### src/rtl/time_setter.sv
// -----------------------------------------------------------------------------
// time_setter
//
// Button-driven time-editing controller for an hh:mm:ss BCD counter chain.
// On a mode press it pauses the counters and copies the live time into a
// shadow register. The user then steps hours, minutes and (optionally)
// seconds up or down with wrap-around. A final mode press commits the shadow
// through a one-cycle parallel-load strobe. If no button is pressed for
// TIMEOUT_CYCLES cycles, the edit is abandoned and the counters resume from
// the paused value.
//
// Parameters
//   TIMEOUT_CYCLES : idle cycles in an edit state before the edit is dropped
//   BLINK_DIV      : cycles per blink half-period
//
// Ports
//   clk                        : system clock, rising edge
//   clr                        : synchronous active-high reset
//   btn_mode/btn_up/btn_down   : one-cycle debounced button pulses
//   cur_{s0,s1,m0,m1,h0,h1}    : live BCD time from the counter chain
//   run_en                     : counter-chain enable, high only in RUN
//   load                       : one-cycle parallel-load strobe
//   sd0/sd1/md0/md1/hd0/hd1    : shadow BCD digits (load data, edit display)
//   field                      : 0 none, 1 hour, 2 minute, 3 second
//   blink                      : flash square wave, 0 outside edit states
//
// Build option
//   TIME_SETTER_SEC_EDIT_EN : when defined, seconds get their own edit state.
//                             When undefined, the minute edit commits directly
//                             and the seconds are loaded as 00.
// -----------------------------------------------------------------------------
module time_setter #(
  parameter int TIMEOUT_CYCLES = 50_000_000,
  parameter int BLINK_DIV      = 12_500_000
) (
  input  logic       clk,
  input  logic       clr,
  input  logic       btn_mode,
  input  logic       btn_up,
  input  logic       btn_down,
  input  logic [3:0] cur_s0,
  input  logic [2:0] cur_s1,
  input  logic [3:0] cur_m0,
  input  logic [2:0] cur_m1,
  input  logic [3:0] cur_h0,
  input  logic [1:0] cur_h1,
  output logic       run_en,
  output logic       load,
  output logic [3:0] sd0,
  output logic [2:0] sd1,
  output logic [3:0] md0,
  output logic [2:0] md1,
  output logic [3:0] hd0,
  output logic [1:0] hd1,
  output logic [1:0] field,
  output logic       blink
);

  localparam int IDLE_W  = $clog2(TIMEOUT_CYCLES + 1);
  localparam int BLINK_W = $clog2(BLINK_DIV + 1);

  // The counter value seen on the last idle cycle before the timeout fires.
  localparam logic [IDLE_W-1:0]  IDLE_LAST  = IDLE_W'(TIMEOUT_CYCLES - 1);
  localparam logic [BLINK_W-1:0] BLINK_LAST = BLINK_W'(BLINK_DIV - 1);

  typedef enum logic [2:0] {
    ST_RUN    = 3'd0,
    ST_EDIT_H = 3'd1,
    ST_EDIT_M = 3'd2,
`ifdef TIME_SETTER_SEC_EDIT_EN
    ST_EDIT_S = 3'd3,
`endif
    ST_COMMIT = 3'd4
  } state_e;

  // Two-digit BCD field; tens is wide enough for any of the three fields.
  typedef struct packed {
    logic [2:0] tens;
    logic [3:0] ones;
  } bcd2_t;

  localparam bcd2_t HOUR_MAX    = '{tens: 3'd2, ones: 4'd3};
  localparam bcd2_t MIN_SEC_MAX = '{tens: 3'd5, ones: 4'd9};

  // One step up or down of a two-digit BCD field that wraps between 00 and
  // max_v. Inputs are assumed legal, so the ones digit only carries at 9 and
  // only borrows at 0.
  function automatic bcd2_t bcd_step(input bcd2_t v, input logic up,
                                     input bcd2_t max_v);
    bcd2_t r;
    r = v;
    if (up) begin
      if (v == max_v) begin
        r = '0;
      end else if (v.ones == 4'd9) begin
        r.tens = v.tens + 3'd1;
        r.ones = 4'd0;
      end else begin
        r.ones = v.ones + 4'd1;
      end
    end else begin
      if (v == '0) begin
        r = max_v;
      end else if (v.ones == 4'd0) begin
        r.tens = v.tens - 3'd1;
        r.ones = 4'd9;
      end else begin
        r.ones = v.ones - 4'd1;
      end
    end
    return r;
  endfunction

  function automatic logic is_edit(input state_e s);
    return (s == ST_EDIT_H) || (s == ST_EDIT_M)
`ifdef TIME_SETTER_SEC_EDIT_EN
           || (s == ST_EDIT_S)
`endif
           ;
  endfunction

  state_e             state_q,     state_d;
  logic               run_en_q,    run_en_d;
  logic               load_q,      load_d;
  logic [1:0]         field_q,     field_d;
  logic               blink_q,     blink_d;
  logic [BLINK_W-1:0] blink_cnt_q, blink_cnt_d;
  logic [IDLE_W-1:0]  idle_q,      idle_d;
  logic [3:0]         sd0_q,       sd0_d;
  logic [2:0]         sd1_q,       sd1_d;
  logic [3:0]         md0_q,       md0_d;
  logic [2:0]         md1_q,       md1_d;
  logic [3:0]         hd0_q,       hd0_d;
  logic [1:0]         hd1_q,       hd1_d;

  logic any_btn;
  logic edit_pulse;
  logic timed_out;

  always_comb begin
    // NOTE: every _d signal gets its hold value first, so no branch can leave
    // one unassigned and infer a latch.
    state_d     = state_q;
    sd0_d       = sd0_q;
    sd1_d       = sd1_q;
    md0_d       = md0_q;
    md1_d       = md1_q;
    hd0_d       = hd0_q;
    hd1_d       = hd1_q;
    blink_d     = blink_q;
    blink_cnt_d = blink_cnt_q;
    idle_d      = idle_q;
    run_en_d    = 1'b0;
    load_d      = 1'b0;
    field_d     = 2'd0;

    any_btn    = btn_mode | btn_up | btn_down;
    // Up and down together cancel each other out.
    edit_pulse = btn_up ^ btn_down;
    timed_out  = !any_btn && (idle_q >= IDLE_LAST);

    // Mode has priority in every edit state. When it is pressed together with
    // up or down, the field is left untouched.
    case (state_q)
      ST_RUN: begin
        if (btn_mode) begin
          state_d = ST_EDIT_H;
          sd0_d   = cur_s0;
          sd1_d   = cur_s1;
          md0_d   = cur_m0;
          md1_d   = cur_m1;
          hd0_d   = cur_h0;
          hd1_d   = cur_h1;
        end
      end

      ST_EDIT_H: begin
        if (btn_mode) begin
          state_d = ST_EDIT_M;
        end else if (edit_pulse) begin
          // The hour tens digit is only two bits wide; the step never needs
          // the third bit because the hour tops out at 23.
          {hd1_d, hd0_d} = 6'(bcd_step({1'b0, hd1_q, hd0_q}, btn_up, HOUR_MAX));
        end else if (timed_out) begin
          state_d = ST_RUN;
        end
      end

      ST_EDIT_M: begin
        if (btn_mode) begin
`ifdef TIME_SETTER_SEC_EDIT_EN
          state_d = ST_EDIT_S;
`else
          // Seconds cannot be edited in this build, so they are committed as 00.
          state_d = ST_COMMIT;
          sd0_d   = 4'd0;
          sd1_d   = 3'd0;
`endif
        end else if (edit_pulse) begin
          {md1_d, md0_d} = bcd_step({md1_q, md0_q}, btn_up, MIN_SEC_MAX);
        end else if (timed_out) begin
          state_d = ST_RUN;
        end
      end

`ifdef TIME_SETTER_SEC_EDIT_EN
      ST_EDIT_S: begin
        if (btn_mode) begin
          state_d = ST_COMMIT;
        end else if (edit_pulse) begin
          {sd1_d, sd0_d} = bcd_step({sd1_q, sd0_q}, btn_up, MIN_SEC_MAX);
        end else if (timed_out) begin
          state_d = ST_RUN;
        end
      end
`endif

      ST_COMMIT: begin
        state_d = ST_RUN;
      end

      default: begin
        state_d = ST_RUN;
      end
    endcase

    // The idle counter only runs while staying inside the edit states with no
    // button activity. Any press, and entry into or exit from editing, clears it.
    if (is_edit(state_q) && is_edit(state_d) && !any_btn) begin
      idle_d = idle_q + IDLE_W'(1);
    end else begin
      idle_d = '0;
    end

    // The blink divider restarts on entry from RUN and then free-runs across
    // the field changes, so the flash phase stays continuous while editing.
    if (!is_edit(state_d)) begin
      blink_cnt_d = '0;
      blink_d     = 1'b0;
    end else if (state_q == ST_RUN) begin
      blink_cnt_d = '0;
      blink_d     = 1'b0;
    end else if (blink_cnt_q == BLINK_LAST) begin
      blink_cnt_d = '0;
      blink_d     = ~blink_q;
    end else begin
      blink_cnt_d = blink_cnt_q + BLINK_W'(1);
    end

    // Outputs are decoded from the next state, so they are registered and
    // line up with the state register.
    run_en_d = (state_d == ST_RUN);
    load_d   = (state_d == ST_COMMIT);
    case (state_d)
      ST_EDIT_H: field_d = 2'd1;
      ST_EDIT_M: field_d = 2'd2;
`ifdef TIME_SETTER_SEC_EDIT_EN
      ST_EDIT_S: field_d = 2'd3;
`endif
      default:   field_d = 2'd0;
    endcase
  end

  always_ff @(posedge clk) begin
    // NOTE: non-blocking assignments make every flop update from the pre-edge
    // values, regardless of statement order.
    if (clr) begin
      state_q     <= ST_RUN;
      run_en_q    <= 1'b1;
      load_q      <= 1'b0;
      field_q     <= 2'd0;
      blink_q     <= 1'b0;
      blink_cnt_q <= '0;
      idle_q      <= '0;
      // NOTE: the shadow digits are plain flops, not a RAM, so they take a
      // reset value like the rest of the state.
      sd0_q       <= 4'd0;
      sd1_q       <= 3'd0;
      md0_q       <= 4'd0;
      md1_q       <= 3'd0;
      hd0_q       <= 4'd0;
      hd1_q       <= 2'd0;
    end else begin
      state_q     <= state_d;
      run_en_q    <= run_en_d;
      load_q      <= load_d;
      field_q     <= field_d;
      blink_q     <= blink_d;
      blink_cnt_q <= blink_cnt_d;
      idle_q      <= idle_d;
      sd0_q       <= sd0_d;
      sd1_q       <= sd1_d;
      md0_q       <= md0_d;
      md1_q       <= md1_d;
      hd0_q       <= hd0_d;
      hd1_q       <= hd1_d;
    end
  end

  assign run_en = run_en_q;
  assign load   = load_q;
  assign field  = field_q;
  assign blink  = blink_q;
  assign sd0    = sd0_q;
  assign sd1    = sd1_q;
  assign md0    = md0_q;
  assign md1    = md1_q;
  assign hd0    = hd0_q;
  assign hd1    = hd1_q;

endmodule

### config.mk
export PLATFORM = ihp-sg13g2
export DESIGN_NAME = time_setter
export DESIGN_NICKNAME = d
export VERILOG_FILES = /design/src/rtl/time_setter.sv
export SDC_FILE = /design/constraint.sdc
export NUM_CORES = 1
export LEC_CHECK = 0
export ABC_AREA = 1
export BUFFER_PORTS_ARGS = -buffer_cell sg13g2_buf_2
export CORE_ASPECT_RATIO = 0.8
export CORE_MARGIN = 35
export CORE_UTILIZATION = 30
export DETAILED_ROUTE_END_ITERATION = 16
export SLEW_MARGIN = 20
export SYNTH_ARGS = -nofsm -noshare
export SYNTH_HDL_FRONTEND = slang
export SYNTH_SLANG_ARGS = --single-unit
### constraint.sdc
create_clock -name clk -period 4.63 [get_ports clk]
set_clock_uncertainty 0.2 [all_clocks]
set_input_delay 0.2315 -clock clk [delete_from_list [all_inputs] [get_ports clk]]
set_output_delay 0.2315 -clock clk [all_outputs]
set_load 0.01 [all_outputs]
==> summary.txt, run 1 <==
Timing
  • Setup TNS: 0 ns
  • Final setup vio count: 0
  • Fin. Hold Viols: 0
  • Fin. max-slew vios: 0
  • Slew headroom: 85.90%
  • Slew @ Worst Pin: 0.3535 ns
  • Hold WS: 0.04745 ns
  • Tmin final: 2.079 ns
  • Max-fanout violation count: 1
  • Period utilisation layout: 44.91%
  • RSZ-0062 raised after global routing: false
  • Achievable Freq: 480.9 MHz

Clock tree
  • CTS buffer count: 17
  • CTS Root Cell: buf_8
  • Maximum clock insertion buffer count: 2
  • Clk pin slew, worst setup/hold paths: 0.03 ns
  • Skew-Pair Late Insertion Delay: 0.29 ns
  • CTS tree: built
  • # clock sinks: 77
  • CTS resizes: 0
  • H-tree Lvls: 4

Cells and area
  • Design area: 0.009529 mm^2
  • Most frequent cells in the layout: nor2_1 (90), dfrbpq_1 (77), tiehi (77)
  • Final net count: 696
  • Ant diodes: 0
  • Share of layout cells above drive strength 1: 12.05%
  • Commonest non-fill, non-tap cell in the layout: nor2_1
  • Area growth from synthesis to layout: 28.60%

Worst setup path
  • Setup Crit Path Kind: reg -> reg
  • Critical Path RT: 4.60 ns
  • Setup crit end kind: flip-flop
  • Critical path peak fanout: 4
  • Worst path arrival time: 2.05 ns
  • CP startpoint kind: flip-flop

Floorplanning
  • Die area: 0.05174 mm^2
  • Die width: 245.7 um
  • Core Area: 0.02384 mm^2
  • Die Height: 210.6 um
  • I/O pin cnt: 50
  • Tap Count: 0
  • Row count: 36
  • Starting Density: 31.08%

Routing
  • DR WL/cell: 19.87 um
  • Routed WL: 13350 um
  • Avg Vias per Cell: 5.168
  • Post-route antenna net violation count: 0
  • Residual DRC count: 0
  • DR iter-0 viols: 98
  • Via count: 3473
  • First drt pass iteration count: 4

Logic synthesis
  • Area fraction in compound gates after synthesis: 9.520%
  • Yosys reg bits: 77
  • Mux share of post-synthesis cell area: 0%
  • Largest family of logic cells by synthesized area: simple AND/OR/NAND/NOR gates
  • Sequential area share after synthesis: 50.91%
  • Post-synthesis cell area: 0.007410 mm^2
  • Syn Inst Count: 505
  • Xor/xnor share of the synthesized area: 5.093%
  • Post-synthesis simple-gate area fraction: 27.79%
  • Most area-consuming cells after synthesis: dfrbpq_1 (51%), nor2_1 (8.8%), nand2_1 (6.4%), inv_1 (5.3%), a21oi_1 (4.3%)
  • Syn_area_per_cell: 14.67 um^2
  • Yosys warns: 1
  • Cell taking the most area after synthesis: dfrbpq_1
  • Synth top area share: 50.91%
  • Distinct cell type count after synthesis: 30

Run status
  • Run status: finished, violations left
  • Failing checks: fanout limit

Hold path
  • Hold Crit Class: in -> reg

Run
  • Max-cap viol count: 0

Global route
  • Vias in the first global route: 3612
  • GRT Overall Usage: 3.514%
  • First-pass GRT wire length: 21410 um
  • Initial antenna violation count: 0
  • Largest net degree at the start of global routing: 17
  • Grt total ovfl: 0

Place
  • Placed Area: 0.008404 mm^2
  • HPWL after DPL: 10490 um
  • Placer Congestion: 0.5090
  • # port buffers: 49

Power and ir drop
  • Peak supply drop: 3898 uV
  • Leakage power: 940.6 nW
  • PwrDens: 188.4 mW/mm^2
[critical path, stage by stage, from the launching register on]
cell and delay (ns):
dfrbpq_1 0.21, nand3_1 0.23, nor3_2 0.17, nand4_1 0.25
nor3_2 0.16, nand4_1 0.24, nor3_2 0.15, nand4_1 0.18
nand2_1 0.07, nand2_1 0.05, nor2_1 0.05
[kinds of logic (layout without fill, tap and decap cells)]
kind of cell	count (synthesis)	after routing
AO/OA/AOI/OAI	73	73
XOR/XNOR	26	26
buffers and inverters	85	176
flip-flops	77	77
other	1	77
AND/OR/NAND/NOR	243	243
[flip-flops by register name, summed over array words and instances (netlist names)]
signal and flops:
blink 1, blink_cnt_q 24, field 2, hd0 4, hd1 2, idle_q 26
md0 4, md1 3, run_en 1, sd0 4, sd1 3, state_q 3
[metal layers]
metal	vias up	wire (um)	GRT usage (%)
Metal1	1957	-	-
Metal5	-	0	0
Metal4	0	107	0
Metal2	1490	6977	8.012
Metal3	26	6267	6.213
[power breakdown]
part | switching, W | total [W] | internal (W)
Sequential | 0.0000136 | 0.000939 | 0.000925
Clock | 0.000218 | 0.000737 | 0.000518
Combinational | 0.0000703 | 0.000120 | 0.0000500
Total | 0.000302 | 0.00180 | 0.00149
[area by class of cell]
type / instances / area, um^2
Fill cell: 1498 / 14310
Sequential cell: 77 / 3772
Multi-Input combinational cell: 342 / 3143
Timing Repair Buffer: 84 / 898.1
Clock buffer: 17 / 749.3
Tie cell: 77 / 558.8
Inverter: 72 / 391.9
Clock inverter: 3 / 16.33
[synthesized netlist by cell type]
cell type / count
and2_1: 3
and3_1: 2
o21ai_1: 23
xor2_1: 5
nor3_1: 23
nand2b_1: 7
nor2b_2: 2
a22oi_1: 10
inv_1: 72
nand3b_1: 2
a221oi_1: 3
and4_1: 1
a21oi_1: 35
buf_1: 12
nor4_1: 7
buf_2: 1
a21o_1: 1
xnor2_1: 21
nor2b_1: 2
dfrbpq_1: 77
nor4_2: 1
nand2_2: 1
tiehi: 1
nor3_2: 8
a21oi_2: 1
nand4_1: 11
nand2_1: 65
nand3_1: 16
nor2_2: 2
nor2_1: 90
[worst paths after layout]
kind	from	slack, ns	cells after the start	to
worst max-delay path	blink_cnt_q[0]	2.55	10	blink_cnt_q[21]
worst max register to register	blink_cnt_q[0]	2.55	10	blink_cnt_q[21]
worst min register to register	idle_q[0]	0.08	1	idle_q[0]
worst min-delay path	btn_up	0.05	4	md0[3]
[metrics by stage]
step | util [%] | setup slack (ns) | std cells | total power [W]
final | 39.97 | 2.551 | 672 | 0.001796
after global placement | 35.25 | 2.635 | 630 | 0.001054
after global routing | 39.97 | 2.350 | 672 | 0.001853
after floorplan | - | 2.890 | 581 | 0.001013
after CTS | 39.97 | 2.538 | 672 | 0.001809
after detailed placement | 35.25 | 2.568 | 630 | 0.001054
[what timing repair did]
item,in CTS,in global routing
hold buffers,22,0
hold endpoints to repair,22,0
setup buffers,0,0
No activity file was read; power rests on OpenSTA's default activity.
==> inputs of run 2 (changes only) <==
--- a/config.mk
+++ b/config.mk
@@ -5,7 +5,7 @@
 export SDC_FILE = /design/constraint.sdc
 export NUM_CORES = 1
 export LEC_CHECK = 0
-export ABC_AREA = 1
+export ABC_AREA = 0
 export BUFFER_PORTS_ARGS = -buffer_cell sg13g2_buf_2
 export CORE_ASPECT_RATIO = 0.8
 export CORE_MARGIN = 35
==> constraint.sdc (replaced) <==
create_clock -name clk -period 2.2 [get_ports clk]
set_clock_uncertainty 0.2 [all_clocks]
set_input_delay 0.11 -clock clk [delete_from_list [all_inputs] [get_ports clk]]
set_output_delay 0.11 -clock clk [all_outputs]
set_load 0.01 [all_outputs]
==> run 2 against run 1 <==
The flow still finishes with violations (fanout limit). Count of clock-buffer cells in the layout did not move. Sequential share of layout area shrank 3.1 points. Synthesized cell count up 6.7%. Combinational power rose to 2.6 times the previous value. Critical path type unchanged. Largest power group unchanged. Highest routed layer unchanged.
==> summary.txt, run 2 <==
Logic synthesis
  • Syn Inst Count: 539
  • Synth top cells by count: dfrbpq_1 (77), nor3_1 (67), nand2_1 (39)
  • Yosys reg bits: 77
  • Yosys warns: 1
  • Cell taking the most area after synthesis: dfrbpq_1
  • Syn_area_per_cell: 15.47 um^2
  • Synth top area share: 45.23%
  • Post-synthesis cell area: 0.008339 mm^2
  • Sequential area share after synthesis: 45.23%
  • Most area-consuming cells after synthesis: dfrbpq_1 (45%), nor3_1 (7.3%), xnor2_1 (4.9%), xor2_1 (4.7%), a21oi_1 (3.6%)
  • Top FF cell, synth: dfrbpq_1
  • Distinct cell type count after synthesis: 31
  • Most common cell in the synthesized netlist: dfrbpq_1

Global route
  • GRT Overall Usage: 3.835%
  • Largest net degree at the start of global routing: 17
  • First-pass GRT wire length: 25520 um
  • Initial antenna violation count: 0
  • Vias in the first global route: 4114
  • Grt total ovfl: 0

Power and ir drop
  • Peak supply drop: 7665 uV
  • Tot Pwr: 0.003844 W
  • PwrDens: 371.3 mW/mm^2
  • Leakage power: 1067 nW

Cells and area
  • Area growth from synthesis to layout: 24.15%
  • Final net count: 718
  • Share of layout cells above drive strength 1: 10.37%
  • Most frequent cells in the layout: dfrbpq_1 (77), tiehi (77), nor3_1 (67)
  • Ant diodes: 0
  • Top flop regs: idle_q (26), blink_cnt_q (24)
  • Most flops, register: idle_q
  • Largest register FFs: 26

Clock tree
  • Skew-Pair Late Insertion Delay: 0.30 ns
  • Hold-fix buffers, CTS: 25
  • Clk pin slew, worst setup/hold paths: 0.03 ns
  • CTS resizes: 0
  • Maximum clock insertion buffer count: 2
  • CTS buffer count: 17
  • Post-CTS Repair Setup Buffers: 0
  • # clock sinks: 77
  • H-tree Lvls: 4
  • CTS Root Cell: buf_8
  • CTS tree: built

Routing
  • Avg Vias per Cell: 5.746
  • First drt pass iteration count: 5
  • DR iter-0 viols: 220
  • Routed WL: 15870 um
  • Via count: 3988
  • Residual DRC count: 0
  • Post-route antenna net violation count: 0
  • DR WL/cell: 22.87 um

Timing
  • Slew @ Worst Pin: 0.4128 ns
  • RSZ-0062 raised after global routing: false
  • Slew headroom: 83.54%
  • Final setup vio count: 0
  • Worst setup margin: 0.2989 ns
  • Fin. Hold Viols: 0
  • Achievable Freq: 526.0 MHz
  • Setup TNS: 0 ns
  • Fin. max-slew vios: 0
  • Max-fanout violation count: 1
  • Period utilisation layout: 86.41%
  • Tmin final: 1.901 ns

Worst setup path
  • CP delay by family, top: buffers and inverters
  • Crit path cell chain: buf_1, nand2b_1, nand2b_1, a221oi_1, nand3_1, o21ai_1, dlygate4sd3_1
  • Critical Path RT: 2.19 ns
  • Crit-path most repeated cell: nand2b_1
  • CP max stage cell: dlygate4sd3_1
  • Critical path peak fanout: 8
  • Worst path arrival time: 1.89 ns
  • CP startpoint kind: flip-flop
  • CP max stage delay: 0.37 ns
  • WP buf/inv: 2
  • Setup crit end kind: flip-flop
  • Setup Crit Path Kind: reg -> reg

Floorplanning
  • Die Height: 219.1 um
  • Core Area: 0.02675 mm^2
  • Starting Density: 31.17%
  • Die width: 256.4 um
  • Row count: 38
  • Die area: 0.05618 mm^2
  • I/O pin cnt: 50
  • Tap Count: 0

Place
  • HPWL after DPL: 12130 um
  • DP Worst Slack: 0.5330 ns
  • # port buffers: 49
  • Placer Congestion: 0.5130

Hold path
  • Hold Crit Class: in -> reg

Run
  • Max-cap viol count: 0

Run status
  • Run status: finished, violations left
  • Failing checks: fanout limit
## run 2: through the flow
step                      instances  util (%)  hold WS [ns]  cell area [um^2]
after floorplan                 615         -       0.02844              8891
after global placement          649     34.31       0.08466              9179
after detailed placement        649     34.31       0.08962              9179
after CTS                       694     38.70       0.06393             10350
after global routing            694     38.70       0.08550             10350
final                           694     38.70       0.07844             10350
## run 2: cell type report
cell class / instances / area, um^2
fill: 1717 / 16400
multi-input combinational: 390 / 4033
sequential: 77 / 3772
timing repair buffer: 108 / 1103
clock buffer: 17 / 749.3
tie: 77 / 558.8
inverter: 22 / 119.8
clock inverter: 3 / 16.33
## run 2: final timing paths
| path | from | endpoint | slack, ns | depth (start not counted) |
|---|---|---|---|---|
| worst max-delay path | state_q[1] | md1[2] | 0.30 | 7 |
| worst min-delay path | btn_up | md1[1] | 0.08 | 5 |
| worst max register to register | state_q[1] | md1[2] | 0.30 | 7 |
| worst min register to register | sd0[0] | sd0[0] | 0.10 | 2 |
## run 2: cells by family (layout without fill, tap and decap cells)
kind of cell,Yosys count,count (layout),share of synthesized area (%)
flops,77,77,45.23
simple gates,258,258,29.42
xor+xnor,55,55,9.574
buf+inv,71,150,6.310
other cells,1,77,0.08703
compound gates,77,77,9.378
## run 2: where the power goes
group          internal [W]  switching [W]
logic              0.000140       0.000171
registers           0.00195      0.0000329
clock network       0.00109       0.000460
## run 2: worst min-delay path: cells and delay by family
| kind | cells | cell delay [ns] |
|---|---|---|
| buffers and inverters | 1 | 0.10 |
| AO/OA/AOI/OAI | 3 | 0.25 |
| AND/OR/NAND/NOR | 1 | 0.05 |
## run 2: layer usage
metal | track usage [%] | wire, um | vias to the layer above
Metal1 | - | - | 2168
Metal2 | 9.018 | 8473 | 1772
Metal3 | 6.499 | 7201 | 48
Metal4 | 0.06837 | 199 | 0
Metal5 | 0 | 0 | -
